**config.mk**
```make
export PLATFORM = asap7
export DESIGN_NAME = shunt_hs_tx_framer
export DESIGN_NICKNAME = d
export VERILOG_FILES = /design/src/rtl/shunt_hs_rtl_pkg.sv /design/src/rtl/shunt_hs_chunk_buf.sv /design/src/rtl/shunt_hs_tx_framer.sv
export SDC_FILE = /design/constraint.sdc
export NUM_CORES = 1
export LEC_CHECK = 0
export ABC_AREA = 1
export BUFFER_PORTS_ARGS = -buffer_cell BUFx2_ASAP7_75t_R
export CELL_PAD_IN_SITES_DETAIL_PLACEMENT = 0
export CELL_PAD_IN_SITES_GLOBAL_PLACEMENT = 1
export CORE_MARGIN = 1
export CORE_UTILIZATION = 35
export CORNER = WC
export CTS_CLUSTER_DIAMETER = 8
export DETAILED_ROUTE_END_ITERATION = 8
export GPL_ROUTABILITY_DRIVEN = 1
export GPL_TIMING_DRIVEN = 1
export PLACE_DENSITY_LB_ADDON = 0.1
export SYNTH_ARGS = -nofsm -noshare
export SYNTH_HDL_FRONTEND = slang
export SYNTH_SLANG_ARGS = --single-unit
export TNS_END_PERCENT = 10
```
**constraint.sdc**
```tcl
# times in ps, capacitances in fF
create_clock -name clk -period 570 [get_ports clk]
set_clock_uncertainty 10 [all_clocks]
set_input_delay 114 -clock clk [delete_from_list [all_inputs] [get_ports clk]]
set_output_delay 114 -clock clk [all_outputs]
set_load 10 [all_outputs]
```
**src/rtl/shunt_hs_rtl_pkg.sv**
```systemverilog
// Shared definitions for the handshake TX framer.
//   framer_state_e : framer FSM states. The header states are contiguous, so a
//                    header beat index is simply (state - H_TYPE).
//   HDR_*          : header beat indices. HDR_BEATS is the number of header beats per chunk.
package shunt_hs_rtl_pkg;
  typedef enum logic [2:0] {
    FILL    = 3'd0,
    H_TYPE  = 3'd1,
    H_ID    = 3'd2,
    H_DTYPE = 3'd3,
    H_NPAY  = 3'd4,
    PAY     = 3'd5,
    TRAIL   = 3'd6
  } framer_state_e;

  localparam int HDR_TYPE  = 0;
  localparam int HDR_ID    = 1;
  localparam int HDR_DTYPE = 2;
  localparam int HDR_NPAY  = 3;
  localparam int HDR_BEATS = 4;
endpackage

```
**src/rtl/shunt_hs_chunk_buf.sv**
```systemverilog
// Single chunk buffer of MAX_PAYLOAD bytes.
// The fill side writes at cnt and increments it. The drain side reads at rd.
// clr empties the buffer by resetting cnt and rd; the stored bytes are not cleared.
// Ports:
//   clk, clr       clock; synchronous clear (reset or chunk done)
//   wr_en, wr_data write one byte at position cnt
//   rd_adv         advance the read pointer
//   cnt            bytes held (1..MAX_PAYLOAD once filled)
//   rd_data        byte at the read pointer
//   rd_last        read pointer is on the final held byte
//   wr_full        the next write fills the buffer
module shunt_hs_chunk_buf #(
  parameter int MAX_PAYLOAD = 64
) (
  input  logic                          clk,
  input  logic                          clr,
  input  logic                          wr_en,
  input  logic [7:0]                    wr_data,
  input  logic                          rd_adv,
  output logic [$clog2(MAX_PAYLOAD):0]  cnt,
  output logic [7:0]                    rd_data,
  output logic                          rd_last,
  output logic                          wr_full
);
  localparam int AW = $clog2(MAX_PAYLOAD);
  localparam logic [AW:0] FILL_LAST = (AW+1)'(MAX_PAYLOAD - 1);

  logic [7:0]    mem [MAX_PAYLOAD];
  logic [AW-1:0] rd;

  always_ff @(posedge clk) begin
    if (clr) begin
      cnt <= '0;
      rd  <= '0;
    end else begin
      if (wr_en)  cnt <= cnt + 1'b1;
      if (rd_adv) rd  <= rd + 1'b1;
    end
  end

  always_ff @(posedge clk) begin
    if (wr_en) mem[cnt[AW-1:0]] <= wr_data;
  end

  assign rd_data = mem[rd];
  assign rd_last = ({1'b0, rd} + 1'b1) == cnt;
  assign wr_full = cnt == FILL_LAST;
endmodule

```
**src/rtl/shunt_hs_tx_framer.sv**
```systemverilog
// Handshake TX framer. It splits a byte message stream into chunks of at most
// MAX_PAYLOAD bytes. Each chunk is sent as 4 header beats (trnx_type, trnx_id,
// data_type, n_payloads) followed by its payload beats.
// Optional macro SHUNT_HS_FRAMER_CHKSUM_EN adds a trailer beat after the payload.
// The trailer carries the modulo-256 sum of the payload, and m_last/m_msg_last
// move onto it.
// Ports:
//   clk, rst                        clock; synchronous active-high reset
//   cfg_trnx_type, cfg_data_type    per-message header fields, latched on the first byte
//   s_valid/s_ready/s_data/s_last   byte input stream
//   m_valid/m_ready/m_data          output beat stream
//   m_hdr, m_last, m_msg_last       header beat / end of chunk / end of message
module shunt_hs_tx_framer
  import shunt_hs_rtl_pkg::*;
#(
  parameter int MAX_PAYLOAD = 64,
  parameter int WORD_W      = 32
) (
  input  logic              clk,
  input  logic              rst,
  input  logic [WORD_W-1:0] cfg_trnx_type,
  input  logic [WORD_W-1:0] cfg_data_type,
  input  logic              s_valid,
  output logic              s_ready,
  input  logic [7:0]        s_data,
  input  logic              s_last,
  output logic              m_valid,
  input  logic              m_ready,
  output logic [WORD_W-1:0] m_data,
  output logic              m_hdr,
  output logic              m_last,
  output logic              m_msg_last
);
  localparam int CW = $clog2(MAX_PAYLOAD) + 1;

  framer_state_e     state, state_nx;
  logic [WORD_W-1:0] type_q, dtype_q, id_q;
  logic              msg_start;   // next accepted byte opens a new message
  logic              msg_last_q;  // current chunk ends its message
  logic [CW-1:0]     cnt;
  logic [7:0]        rd_data;
  logic              rd_last, wr_full, rd_adv, chunk_done, acc;
  logic [WORD_W-1:0] hdr [HDR_BEATS];
  logic [1:0]        hdr_idx;

  assign acc = s_valid & s_ready;

  shunt_hs_chunk_buf #(.MAX_PAYLOAD(MAX_PAYLOAD)) u_buf (
    .clk     (clk),
    .clr     (rst | chunk_done),
    .wr_en   (acc),
    .wr_data (s_data),
    .rd_adv  (rd_adv),
    .cnt     (cnt),
    .rd_data (rd_data),
    .rd_last (rd_last),
    .wr_full (wr_full)
  );

`ifdef SHUNT_HS_FRAMER_CHKSUM_EN
  logic [7:0] csum;
  // The sum restarts on the first byte of every chunk (buffer empty).
  always_ff @(posedge clk) begin
    if (rst)      csum <= '0;
    else if (acc) csum <= (cnt == '0 ? 8'd0 : csum) + s_data;
  end
`endif

  always_ff @(posedge clk) begin
    if (rst) begin
      state      <= FILL;
      id_q       <= '0;
      type_q     <= '0;
      dtype_q    <= '0;
      msg_start  <= 1'b1;
      msg_last_q <= 1'b0;
    end else begin
      state <= state_nx;
      if (acc) begin
        msg_start  <= s_last;
        msg_last_q <= s_last;
        if (msg_start) begin
          type_q  <= cfg_trnx_type;
          dtype_q <= cfg_data_type;
        end
      end
      if (chunk_done && msg_last_q) id_q <= id_q + 1'b1;
    end
  end

  always_comb begin
    hdr[HDR_TYPE]  = type_q;
    hdr[HDR_ID]    = id_q;
    hdr[HDR_DTYPE] = dtype_q;
    hdr[HDR_NPAY]  = WORD_W'(cnt);
    hdr_idx        = 2'(state - H_TYPE);
  end

  always_comb begin
    state_nx   = state;
    s_ready    = 1'b0;
    m_valid    = 1'b0;
    m_hdr      = 1'b0;
    m_last     = 1'b0;
    m_msg_last = 1'b0;
    m_data     = '0;
    rd_adv     = 1'b0;
    chunk_done = 1'b0;
    case (state)
      FILL: begin
        s_ready = 1'b1;
        if (acc && (s_last || wr_full)) state_nx = H_TYPE;
      end
      H_TYPE, H_ID, H_DTYPE, H_NPAY: begin
        m_valid = 1'b1;
        m_hdr   = 1'b1;
        m_data  = hdr[hdr_idx];
        // Header states are contiguous and H_NPAY + 1 is PAY.
        if (m_ready) state_nx = framer_state_e'(state + 3'd1);
      end
      PAY: begin
        m_valid = 1'b1;
        m_data  = WORD_W'(rd_data);
        rd_adv  = m_ready & ~rd_last;
`ifdef SHUNT_HS_FRAMER_CHKSUM_EN
        if (m_ready && rd_last) state_nx = TRAIL;
`else
        m_last     = rd_last;
        m_msg_last = rd_last & msg_last_q;
        if (m_ready && rd_last) begin
          chunk_done = 1'b1;
          state_nx   = FILL;
        end
`endif
      end
`ifdef SHUNT_HS_FRAMER_CHKSUM_EN
      TRAIL: begin
        m_valid    = 1'b1;
        m_data     = WORD_W'(csum);
        m_last     = 1'b1;
        m_msg_last = msg_last_q;
        if (m_ready) begin
          chunk_done = 1'b1;
          state_nx   = FILL;
        end
      end
`endif
      default: state_nx = FILL;
    endcase
  end
endmodule

```
==> impl_metrics.prom, run 1 <==
# TYPE chip_impl_metric gauge
chip_impl_info{name="status",value="finished with violations"} 1
chip_impl_info{name="failing_checks",value="setup timing"} 1
chip_impl_info{name="critPathKind",value="flop to output pin"} 1
chip_impl_metric{name="power.ir.vdd_worst",unit="mV"} 3.468
chip_impl_metric{name="detail_route.iter0.violations",unit=""} 589
chip_impl_info{name="hold_path_end",value="dtype_q[18]"} 1
chip_impl_metric{name="worst_ep_arrival_time",unit="ps"} 686
chip_impl_metric{name="cts_inserted_buffers",unit=""} 56
chip_impl_info{name="crit_path_top_delay_cell",value="DFFHQNx3"} 1
chip_impl_metric{name="net_count_synth",unit=""} 3790
chip_impl_metric{name="post_route_cells_drive_above_1_share",unit="%"} 28.11
chip_impl_info{name="regToRegEndpoint",value="u_buf.mem[34][1]"} 1
chip_impl_metric{name="number_of_max_cap_violations",unit=""} 0
chip_impl_metric{name="sequential_share_of_the_synthesized_area",unit="%"} 39.73
chip_impl_metric{name="timing.fmax",unit="MHz"} 1235
chip_impl_metric{name="remaining_drc_errors",unit=""} 0
chip_impl_metric{name="routed_via_density",unit=""} 7.761
chip_impl_info{name="rsz0062_at_grt",value="yes"} 1
chip_impl_metric{name="dr_vias",unit=""} 32784
chip_impl_metric{name="h-tree-depth",unit=""} 2
chip_impl_metric{name="seq_power_share",unit="%"} 39.2
chip_impl_metric{name="area_delta_synth_final",unit="%"} 12.08
chip_impl_metric{name="mean_area_per_synthesized_cell",unit="um2"} 0.1249
chip_impl_metric{name="yosys_warnings",unit=""} 1
chip_impl_info{name="worst_hold_path_type",value="input pin to flop"} 1
chip_impl_metric{name="post-route-period-util",unit="%"} 142.1
chip_impl_metric{name="swShare",unit="%"} 31.48
chip_impl_info{name="critPathLaunchType",value="flop"} 1
chip_impl_metric{name="number_of_global_route_vias_before_repair",unit=""} 29349
chip_impl_metric{name="nets",unit=""} 3918
chip_impl_metric{name="clk_latency",unit="ps"} 158
chip_impl_metric{name="wirelength_m2",unit="mm"} 5.674
chip_impl_metric{name="initial_utilization",unit="%"} 35.27
chip_impl_metric{name="worst_slew_margin_rel",unit="%"} 17.43
chip_impl_metric{name="rrSetupSlack",unit="ps"} 6
chip_impl_info{name="mostFrequentLayoutCell",value="AO21x1"} 1
chip_impl_metric{name="min_period",unit="ps"} 810.0
chip_impl_metric{name="fillerInstances",unit=""} 6325
chip_impl_metric{name="critical_path_peak_fanout",unit=""} 6
chip_impl_metric{name="pin_count",unit=""} 114
chip_impl_metric{name="portBuffers",unit=""} 113
chip_impl_metric{name="gr-usage-all-layers",unit="%"} 9.938
chip_impl_metric{name="p_int",unit="mW"} 2.127
chip_impl_metric{name="die_h",unit="um"} 38.40
chip_impl_metric{name="timing.hold.worst_path_depth",unit=""} 3
chip_impl_metric{name="clock_tree.buffer_depth",unit=""} 3
chip_impl_metric{name="finalHoldViolations",unit=""} 0
chip_impl_metric{name="m4_length",unit="um"} 813
chip_impl_metric{name="die_x",unit="um"} 38.40
chip_impl_metric{name="clock_sinks",unit=""} 632
chip_impl_metric{name="worst_pin_slew",unit="ps"} 264.2
chip_impl_metric{name="synth_simple_gate_area_share",unit="%"} 20.49
chip_impl_info{name="most_frequent_cells_in_the_layout",value="AO21x1 (722), DFFHQNx1 (627), NOR2x1 (420), NAND2x1 (385), OA21x2 (291)"} 1
chip_impl_metric{name="number_of_distinct_library_cell_variants_in_the_gate_level_netlist_after_synthesis",unit=""} 34
chip_impl_info{name="synth_comb_area_leader",value="compound AO/OA/AOI/OAI gates"} 1
chip_impl_info{name="tritoncts",value="built"} 1
chip_impl_metric{name="worst_reg_to_reg_path_cell_count",unit=""} 7
chip_impl_metric{name="num_rows",unit=""} 134
chip_impl_metric{name="power_leakage",unit="nW"} 7615
chip_impl_metric{name="post_synth_fa_ha_maj_area_fraction",unit="%"} 0
chip_impl_metric{name="net_load_switching_power",unit="uW"} 980.7
chip_impl_info{name="timing.rr.start",value="u_buf.cnt[5]"} 1
chip_impl_metric{name="slowest_delay",unit="ps"} 118
chip_impl_metric{name="synthXorXnorAreaFrac",unit="%"} 1.176
chip_impl_metric{name="cts.clk_slew.worst_paths",unit="ps"} 24
chip_impl_metric{name="synthesized_instance_count",unit=""} 3713
chip_impl_metric{name="clockPowerShare",unit="%"} 35.2
chip_impl_metric{name="slew_viol_final",unit=""} 0
chip_impl_metric{name="grt-ovfl-total",unit=""} 0
chip_impl_metric{name="drt_first_pass_iters",unit=""} 4
chip_impl_info{name="postSynth.topFlopCell",value="DFFHQNx1"} 1
chip_impl_info{name="timing.critical_path.to_type",value="output pin"} 1
chip_impl_metric{name="routed_len_inst",unit="um"} 2.975
chip_impl_metric{name="pwr_dens",unit="mW/mm2"} 5993
chip_impl_metric{name="die_area",unit="mm2"} 0.001475
chip_impl_metric{name="routed-wl-m3",unit="mm"} 5.870
chip_impl_info{name="path_cells",value="BUFx6f, BUFx12f, BUFx12f, BUFx12f, AO21x1, AO21x1, AOI21x1, NOR2x1, OAI22x1, AO21x1, OAI21x1, BUFx6f"} 1
chip_impl_metric{name="dp_hpwl",unit="mm"} 8.395
chip_impl_metric{name="drt-total-wl",unit="mm"} 12.57
chip_impl_metric{name="tot_pwr",unit="mW"} 3.116
chip_impl_metric{name="netlist_area",unit="um2"} 463.8
chip_impl_metric{name="power.combinational.fraction",unit="%"} 25.6
chip_impl_metric{name="postSynth.asyncResetShare",unit="%"} 0
chip_impl_metric{name="post_drt_antenna_nets",unit=""} 0
chip_impl_metric{name="gp_congestion",unit=""} 0.5881
chip_impl_info{name="clock-root-buffer",value="BUFx8"} 1
chip_impl_metric{name="required_time_of_the_worst_setup_path",unit="ps"} 446
chip_impl_metric{name="grt_max_degree",unit=""} 54
chip_impl_metric{name="setup_slack",unit="ps"} -240.0
chip_impl_metric{name="grt_pass1_wl",unit="mm"} 18.21
chip_impl_metric{name="timing.final.setup_violations",unit=""} 37
chip_impl_metric{name="placeableCoreArea",unit="mm2"} 0.001315
chip_impl_metric{name="synth.ff_latch_count",unit=""} 632
chip_impl_metric{name="preCtsSetupSlack",unit="ps"} -113.7
chip_impl_metric{name="antenna_cells",unit=""} 0
chip_impl_metric{name="synth_compound_gate_area_share",unit="%"} 30.34
chip_impl_info{name="hold_path_startpoint",value="cfg_data_type[18]"} 1
[state kept, by name (all words and copies together) (netlist names), named ones only]
register / flops
u_buf.mem: 512
dtype_q: 32
id_q: 32
type_q: 32
u_buf.cnt: 7
u_buf.rd: 6
state: 3
msg_last_q: 1
msg_start: 1
[cell usage after synthesis, types with 7 or more instances]
cell | n | share of area [%]
AOI22x1 | 7 | 0.22
INVx1 | 239 | 2.3
OA22x2 | 31 | 0.97
BUFx2 | 364 | 5.7
NOR2x1 | 422 | 8.0
OR3x1 | 21 | 0.40
AO22x1 | 25 | 0.71
OA21x2 | 291 | 6.4
AOI21x1 | 91 | 2.3
DFFHQNx1 | 632 | 40
AO21x1 | 723 | 14
NAND2x1 | 389 | 7.3
AND3x1 | 61 | 1.2
AND2x2 | 79 | 1.5
OAI21x1 | 120 | 3.0
OAI22x1 | 46 | 1.4
OA211x2 | 64 | 1.6
XOR2x2 | 31 | 1.1
NAND3x1 | 39 | 1.3
[repair_timing]
action | CTS | global route
endpoints found under the hold margin | 66 | 0
pin swaps | 27 | 25
hold buffers | 65 | 0
resized for setup | 137 | 37
endpoints found under the setup margin | 66 | 102
cloned | 7 | 3
setup buffers | 9 | 8
[critical path: cells and delay by family (launching register included)]
family                 cells  cell delay [ps]
AO/OA/AOI/OAI              6              195
buffers and inverters      5              173
flip-flops                 1              118
AND/OR/NAND/NOR            1               31
[how the worst max path moves through the flow]
stage	start	end	slack, ps	depth (start not counted)
6_report	flop	m_data[3]	-240	12
5_1_grt	flop	m_data[3]	-267	12
4_1_cts	flop	m_data[1]	-249	11
3_5_place_dp	flop	m_data[7]	-114	10
3_3_place_gp	flop	m_data[1]	-109	10
2_1_floorplan	flop	m_data[5]	-3	10
[layout make-up]
type	instances	area, um2	area share (%)
Clock inverter	36	8.223	1.582
Clock buffer	69	19.73	3.795
Inverter	241	11.18	2.151
Timing Repair inverter	2	0.1750	0.03366
Timing Repair Buffer	442	44.64	8.588
Multi-Input combinational cell	2466	241.7	46.49
Tap cell	336	9.798	1.885
Sequential cell	632	184.4	35.47
[per-stage QoR]
stage | cells | instance area, um2 | hold WS, ps | setup TNS [ps] | utilization (%)
after detailed placement | 4027 | 477.8 | 77.56 | -822.6 | 36.34
after global placement | 4027 | 477.8 | 75.14 | -814.5 | 36.34
final | 4224 | 519.9 | 20.84 | -4946 | 39.54
after floorplan | 3713 | 464.3 | 69.60 | -13.28 | -
after CTS | 4213 | 517.6 | 6.792 | -5529 | 39.37
after global routing | 4224 | 519.9 | 7.208 | -6029 | 39.54
[metal layers]
layer | share of wire (%) | global-route usage (%) | up-vias
M7 | 0 | 0 | -
M6 | 0 | 0 | 0
M5 | 1.7 | 1.422 | 0
M4 | 6.5 | 1.843 | 166
M3 | 47 | 19.48 | 1386
M2 | 45 | 25.65 | 18694
M1 | - | - | 12538
[cell families (layout without fill, tap and decap cells)]
kind of cell | after synthesis | count (layout)
compound gates | 1399 | 1399
xor+xnor | 34 | 34
buf+inv | 615 | 790
flops | 632 | 632
simple gates | 1033 | 1033
[power groups by stage]
| stage | combinational (mW) | sequential [mW] | clock, mW |
|---|---|---|---|
| 2_1_floorplan | 0.642 | 1.25 | 0 |
| 3_3_place_gp | 0.742 | 1.25 | 0 |
| 3_5_place_dp | 0.744 | 1.25 | 0 |
| 6_report | 0.797 | 1.22 | 1.10 |
| 4_1_cts | 0.794 | 1.22 | 1.11 |
| 5_1_grt | 0.833 | 1.22 | 1.15 |
No activity file was read; power rests on OpenSTA's default activity.
==> inputs of run 2 (changes only) <==
- SETUP_SLACK_MARGIN: unset -> 15.0
==> run 2 against run 1 <==
Net effect: the run still ends with setup timing unresolved; utilization up 0.30 points; setup slack got worse by 12 ps; clock-buffer cell count is 5 higher.
==> impl_metrics.prom, run 2 (synthesized netlist as in run 1, its figures left out) <==
# TYPE chip_impl_metric gauge
chip_impl_metric{name="gp_congestion",unit=""} 0.5668
chip_impl_metric{name="die_area",unit="mm2"} 0.001475
chip_impl_info{name="path_cells",value="BUFx12f, BUFx12f, BUFx12f, AO21x1, AO21x1, AO21x1, AO21x1, NAND3x1, AOI21x1, OAI21x1, BUFx6f"} 1
chip_impl_metric{name="place_area",unit="um2"} 477.3
chip_impl_metric{name="area_delta_synth_final",unit="%"} 12.94
chip_impl_info{name="tritoncts",value="built"} 1
chip_impl_metric{name="remaining_drc_errors",unit=""} 0
chip_impl_metric{name="drt_first_pass_iters",unit=""} 4
chip_impl_metric{name="cts_inserted_buffers",unit=""} 58
chip_impl_metric{name="h-tree-depth",unit=""} 2
chip_impl_metric{name="pwr_dens",unit="mW/mm2"} 6247
chip_impl_info{name="worst_hold_path_type",value="input pin to flop"} 1
chip_impl_metric{name="initial_utilization",unit="%"} 35.27
chip_impl_metric{name="clk_latency",unit="ps"} 156
chip_impl_metric{name="slew_viol_final",unit=""} 0
chip_impl_metric{name="grt-ovfl-total",unit=""} 0
chip_impl_metric{name="min_period",unit="ps"} 821.7
chip_impl_info{name="timing.critical_path.to_type",value="output pin"} 1
chip_impl_info{name="critPathKind",value="flop to output pin"} 1
chip_impl_info{name="status",value="finished with violations"} 1
chip_impl_metric{name="worst_pin_slew",unit="ps"} 245.0
chip_impl_metric{name="cts.clk_slew.worst_paths",unit="ps"} 23
chip_impl_metric{name="timing.fmax",unit="MHz"} 1217
chip_impl_metric{name="pin_count",unit=""} 114
chip_impl_metric{name="layout.cell_area.non_filler",unit="um2"} 523.8
chip_impl_metric{name="finalHoldViolations",unit=""} 0
chip_impl_metric{name="worst_ep_arrival_time",unit="ps"} 698
chip_impl_metric{name="die_h",unit="um"} 38.40
chip_impl_metric{name="clock_sinks",unit=""} 632
chip_impl_metric{name="number_of_max_cap_violations",unit=""} 0
chip_impl_metric{name="post-route-period-util",unit="%"} 144.2
chip_impl_metric{name="tot_pwr",unit="mW"} 3.272
chip_impl_metric{name="timing.final.setup_violations",unit=""} 35
chip_impl_metric{name="number_of_flip_flops_in_the_largest_register",unit=""} 512
chip_impl_info{name="path_delay_family",value="compound AO/OA/AOI/OAI gates"} 1
chip_impl_info{name="hold_path_startpoint",value="s_data[2]"} 1
chip_impl_info{name="timing.rr.start",value="u_buf.rd[0]"} 1
chip_impl_metric{name="post_drt_antenna_nets",unit=""} 0
chip_impl_metric{name="num_rows",unit=""} 134
chip_impl_metric{name="detail_route.iter0.violations",unit=""} 663
chip_impl_info{name="critPathLaunchType",value="flop"} 1
chip_impl_metric{name="antenna_cells",unit=""} 0
chip_impl_metric{name="slowest_delay",unit="ps"} 112
chip_impl_info{name="mostFrequentLayoutCell",value="AO21x1"} 1
chip_impl_metric{name="post_route_cells_drive_above_1_share",unit="%"} 29.12
chip_impl_metric{name="cp_num_buf_inv",unit=""} 4
chip_impl_metric{name="routed_via_density",unit=""} 7.742
chip_impl_info{name="cpMostUsedCell",value="AO21x1"} 1
chip_impl_metric{name="placeableCoreArea",unit="mm2"} 0.001315
chip_impl_metric{name="worst_slew_margin_rel",unit="%"} 23.43
chip_impl_metric{name="dp_hpwl",unit="mm"} 8.676
chip_impl_info{name="rsz0062_at_grt",value="yes"} 1
chip_impl_metric{name="clock_tree.buffer_depth",unit=""} 3
chip_impl_info{name="most_frequent_cells_in_the_layout",value="AO21x1 (722), DFFHQNx1 (627), NOR2x1 (400), NAND2x1 (376), OA21x2 (291)"} 1
chip_impl_metric{name="setup_slack",unit="ps"} -251.7
chip_impl_metric{name="routed_len_inst",unit="um"} 3.059
chip_impl_metric{name="number_of_global_route_vias_before_repair",unit=""} 29063
chip_impl_metric{name="critical_path_peak_fanout",unit=""} 18
chip_impl_metric{name="gr-usage-all-layers",unit="%"} 10.24
chip_impl_info{name="crit_path_top_delay_cell",value="DFFHQNx3"} 1
chip_impl_metric{name="power.ir.vdd_worst",unit="mV"} 3.269
chip_impl_info{name="failing_checks",value="setup timing"} 1
chip_impl_metric{name="drt-total-wl",unit="mm"} 12.95
chip_impl_metric{name="power_leakage",unit="nW"} 7680
chip_impl_metric{name="dr_vias",unit=""} 32781
chip_impl_metric{name="required_time_of_the_worst_setup_path",unit="ps"} 446
chip_impl_metric{name="nets",unit=""} 3928
chip_impl_metric{name="portBuffers",unit=""} 113
chip_impl_metric{name="die_x",unit="um"} 38.40
chip_impl_metric{name="grt_max_degree",unit=""} 61
chip_impl_metric{name="grt_pass1_wl",unit="mm"} 18.57
chip_impl_info{name="clock-root-buffer",value="BUFx8"} 1
## run 2: cell count changes in the layout (fill, tap and decap cells not counted), moves of 3 or more
cell          change
BUFx12f           -3
BUFx2            -13
BUFx3             +8
BUFx6f           +16
CKINVDCx5p33      +3
CKINVDCx6p67      -6
NAND2x1           -9
NAND2x2           +9
NOR2x1           -20
NOR2x2           +20
## run 2: where the power goes
group | internal (mW) | switching (mW)
clock network | 0.661 | 0.490
logic | 0.399 | 0.496
registers | 1.17 | 0.0474
## run 2: layout make-up
class | count | area, um2
Tap cell | 336 | 9.798
Fill cell | 6363 | 791.0
Sequential cell | 632 | 184.4
Timing Repair Buffer | 450 | 45.62
Clock inverter | 33 | 8.150
Multi-Input combinational cell | 2466 | 243.4
Clock buffer | 74 | 21.26
Timing Repair inverter | 2 | 0.1750
Inverter | 241 | 11.01
## run 2: repair_timing
action	4_1_cts	5_1_grt
endpoints found under the hold margin	72	0
setup endpoints to repair	138	110
cloned	6	5
setup buffers	21	10
pin swaps	31	32
gates resized for setup	189	54
hold buffers	65	0
## run 2: stage by stage
step	setup TNS (ps)	hold WS [ps]	cells	util, %	setup slack [ps]
6_report	-4619	20.23	4234	39.84	-251.7
5_1_grt	-5702	7.304	4234	39.84	-278.4
4_1_cts	-5048	6.409	4220	39.58	-262.5
3_5_place_dp	-906.6	80.67	4021	36.30	-122.6
3_3_place_gp	-910.6	80.64	4021	36.30	-121.6
2_1_floorplan	-3.561	69.60	3713	-	-0.8782
## run 2: layer usage
layer | share of wire, % | track usage [%] | routed length [um] | vias to the layer above
M1 | - | - | - | 12558
M7 | 0 | 0 | 0 | -
M5 | 1.7 | 1.403 | 214 | 0
M4 | 6.3 | 1.809 | 816 | 172
M6 | 0 | 0 | 0 | 0
M2 | 45 | 26.49 | 5884 | 18694
M3 | 47 | 20.12 | 6037 | 1357
## run 2: worst reg2reg max path, delay by kind of cell, from the launching register on
kind            cells  stage delay, ps
flops               1              98
xor+xnor            1              55
buf+inv             1              41
simple gates        7             263
compound gates      1              65
## run 2: worst paths after layout
kind | end | slack [ps] | depth (start not counted)
worst min-delay path | u_buf.mem[3][2] | 20 | 2
worst max register to register | flop | 2 | 10
worst min register to register | id_q[10] | 81 | 1
worst max-delay path | m_data[5] | -252 | 11
==> inputs of run 3 (changes only) <==
- REMOVE_ABC_BUFFERS: unset -> 1
==> run 3 against run 2 <==
Net effect: the flow still finishes with violations (setup timing); setup slack lost 2.1 ps; clock-buffer cell count shrank 4; utilization shrank 0.21 points; first-iteration DRC count shrank 21%; sequential power is essentially flat; critical endpoint is now m_data[2]; largest cell class unchanged.
==> impl_metrics.prom, run 3 (synthesized netlist as in run 1, its figures left out) <==
# TYPE chip_impl_metric gauge
chip_impl_metric{name="critical_path_peak_fanout",unit=""} 19
chip_impl_metric{name="power_leakage",unit="nW"} 7603
chip_impl_metric{name="slew_viol_final",unit=""} 0
chip_impl_metric{name="stdcell_count",unit=""} 4205
chip_impl_info{name="status",value="finished with violations"} 1
chip_impl_metric{name="gr-usage-all-layers",unit="%"} 9.901
chip_impl_info{name="path_cells",value="BUFx12f, BUFx12f, BUFx12f, AO21x1, AO21x1, AO21x1, AO21x1, NAND3x1, AOI21x1, OAI21x1, BUFx6f"} 1
chip_impl_metric{name="finalHoldViolations",unit=""} 0
chip_impl_metric{name="required_time_of_the_worst_setup_path",unit="ps"} 446
chip_impl_metric{name="number_of_global_route_vias_before_repair",unit=""} 28850
chip_impl_metric{name="cts_inserted_buffers",unit=""} 56
chip_impl_metric{name="multiInputGateArea",unit="um2"} 243.5
chip_impl_info{name="timing.critical_path.to_type",value="output pin"} 1
chip_impl_metric{name="die_h",unit="um"} 38.40
chip_impl_metric{name="dr_vias",unit=""} 32192
chip_impl_metric{name="clk_latency",unit="ps"} 158
chip_impl_metric{name="portBuffers",unit=""} 113
chip_impl_metric{name="ff_latch_area",unit="um2"} 184.4
chip_impl_metric{name="grt_max_degree",unit=""} 70
chip_impl_metric{name="slowest_delay",unit="ps"} 117
chip_impl_metric{name="swShare",unit="%"} 31.55
chip_impl_metric{name="fin_worst_hold_slack",unit="ps"} 18.04
chip_impl_info{name="tritoncts",value="built"} 1
chip_impl_metric{name="preCtsSetupSlack",unit="ps"} -112.0
chip_impl_metric{name="post-route-period-util",unit="%"} 144.5
chip_impl_metric{name="fillerInstances",unit=""} 6341
chip_impl_info{name="cpMostUsedCell",value="AO21x1"} 1
chip_impl_metric{name="die_area",unit="mm2"} 0.001475
chip_impl_metric{name="antenna_cells",unit=""} 0
chip_impl_info{name="failing_checks",value="setup timing"} 1
chip_impl_metric{name="gp_congestion",unit=""} 0.5649
chip_impl_metric{name="place_area",unit="um2"} 477.1
chip_impl_info{name="mostFrequentLayoutCell",value="AO21x1"} 1
chip_impl_metric{name="area_delta_synth_final",unit="%"} 12.34
chip_impl_metric{name="grt-ovfl-total",unit=""} 0
chip_impl_metric{name="p_int",unit="mW"} 2.208
chip_impl_metric{name="worst_ep_arrival_time",unit="ps"} 700
chip_impl_info{name="critPathKind",value="flop to output pin"} 1
chip_impl_metric{name="pin_count",unit=""} 114
chip_impl_info{name="critPathLaunchType",value="flop"} 1
chip_impl_info{name="rsz0062_at_grt",value="yes"} 1
chip_impl_info{name="topRoutingLayerUsed",value="M5"} 1
chip_impl_metric{name="drt-total-wl",unit="mm"} 12.48
chip_impl_metric{name="remaining_drc_errors",unit=""} 0
chip_impl_metric{name="grt_pass1_wl",unit="mm"} 18.07
chip_impl_info{name="most_frequent_cells_in_the_layout",value="AO21x1 (722), DFFHQNx1 (626), NOR2x1 (401), NAND2x1 (378), OA21x2 (291)"} 1
chip_impl_metric{name="place.detailed.instances",unit=""} 4016
chip_impl_metric{name="seq_power_share",unit="%"} 37.7
chip_impl_metric{name="tot_pwr",unit="mW"} 3.237
chip_impl_metric{name="nets",unit=""} 3899
chip_impl_metric{name="clock_tree.buffer_depth",unit=""} 3
chip_impl_metric{name="placeableCoreArea",unit="mm2"} 0.001315
chip_impl_metric{name="detail_route.iter0.violations",unit=""} 522
chip_impl_metric{name="worst_pin_slew",unit="ps"} 258.4
chip_impl_metric{name="power.combinational.fraction",unit="%"} 27.0
chip_impl_metric{name="routed_via_density",unit=""} 7.656
chip_impl_metric{name="min_period",unit="ps"} 823.8
chip_impl_metric{name="timing.fmax",unit="MHz"} 1214
chip_impl_info{name="crit_path_top_delay_cell",value="DFFHQNx3"} 1
chip_impl_metric{name="routed-wl-m3",unit="mm"} 6.052
chip_impl_metric{name="number_of_flip_flops_in_the_largest_register",unit=""} 512
chip_impl_info{name="worst_hold_path_type",value="input pin to flop"} 1
chip_impl_metric{name="num_rows",unit=""} 134
chip_impl_metric{name="number_of_max_cap_violations",unit=""} 0
chip_impl_metric{name="pwr_dens",unit="mW/mm2"} 6213
chip_impl_metric{name="timing.final.setup_violations",unit=""} 45
chip_impl_metric{name="clockPowerShare",unit="%"} 35.3
chip_impl_metric{name="m4_length",unit="um"} 721
chip_impl_metric{name="dp_hpwl",unit="mm"} 8.576
chip_impl_metric{name="h-tree-depth",unit=""} 2
chip_impl_metric{name="drt_first_pass_iters",unit=""} 4
chip_impl_metric{name="post_route_cells_drive_above_1_share",unit="%"} 28.46
chip_impl_metric{name="total_neg_setup_slack",unit="ps"} -4452
chip_impl_info{name="clock-root-buffer",value="BUFx8"} 1
chip_impl_metric{name="worst_slew_margin_rel",unit="%"} 19.26
chip_impl_metric{name="net_load_switching_power",unit="mW"} 1.021
chip_impl_metric{name="setup_slack",unit="ps"} -253.8
chip_impl_metric{name="layout.cell_area.non_filler",unit="um2"} 521.0
chip_impl_metric{name="post-route-util",unit="%"} 39.63
chip_impl_metric{name="post_drt_antenna_nets",unit=""} 0
chip_impl_metric{name="wirelength_m2",unit="mm"} 5.479
chip_impl_metric{name="die_x",unit="um"} 38.40
chip_impl_metric{name="clock_sinks",unit=""} 632
chip_impl_metric{name="initial_utilization",unit="%"} 35.27
chip_impl_metric{name="power.ir.vdd_worst",unit="mV"} 3.624
chip_impl_metric{name="routed_len_inst",unit="um"} 2.969
chip_impl_metric{name="cts.clk_slew.worst_paths",unit="ps"} 23
## run 3: what timing repair did
| item | 4_1_cts | 5_1_grt |
|---|---|---|
| endpoints found under the setup margin | 147 | 186 |
| gates resized for setup | 184 | 55 |
| pin swaps | 36 | 27 |
| setup buffers | 10 | 5 |
| hold buffers | 66 | 0 |
| cloned | 2 | 1 |
| hold endpoints to repair | 67 | 0 |
## run 3: layout make-up
| cell class | instances | area share [%] |
|---|---|---|
| Timing Repair inverter | 1 | 0.01679 |
| Clock inverter | 35 | 1.620 |
| Clock buffer | 70 | 3.982 |
| Multi-Input combinational cell | 2466 | 46.73 |
| Inverter | 241 | 2.102 |
| Timing Repair Buffer | 424 | 8.275 |
| Sequential cell | 632 | 35.40 |
| Tap cell | 336 | 1.881 |
## run 3: path summary, 6_finish.rpt
kind	slack (ps)	from	cells after the start	endpoint
max	-254	flop	11	m_data[2]
min	18	s_data[0]	2	u_buf.mem[51][0]
max reg2reg	-3	u_buf.rd[1]	12	id_q[25]
min reg2reg	87	u_buf.mem[21][4]	2	u_buf.mem[21][4]
## run 3: layer usage
layer / track usage [%] / up-vias
M2: 24.76 / 18249
M4: 1.603 / 162
M1: - / 12500
M3: 20.13 / 1281
M7: 0 / -
M5: 1.577 / 0
M6: 0 / 0
## run 3: worst max-delay path, delay by kind of cell (launching register included)
family | cells | cell delay (ps)
compound gates | 6 | 207
simple gates | 1 | 45
flops | 1 | 117
buf+inv | 4 | 153
## run 3: power by group through the flow
stage | clock network (mW) | logic (mW) | registers, mW
global placement | 0 | 0.758 | 1.25
finish | 1.14 | 0.875 | 1.22
detailed placement | 0 | 0.761 | 1.25
global route | 1.20 | 0.913 | 1.22
CTS | 1.16 | 0.853 | 1.22
floorplan | 0 | 0.616 | 1.26
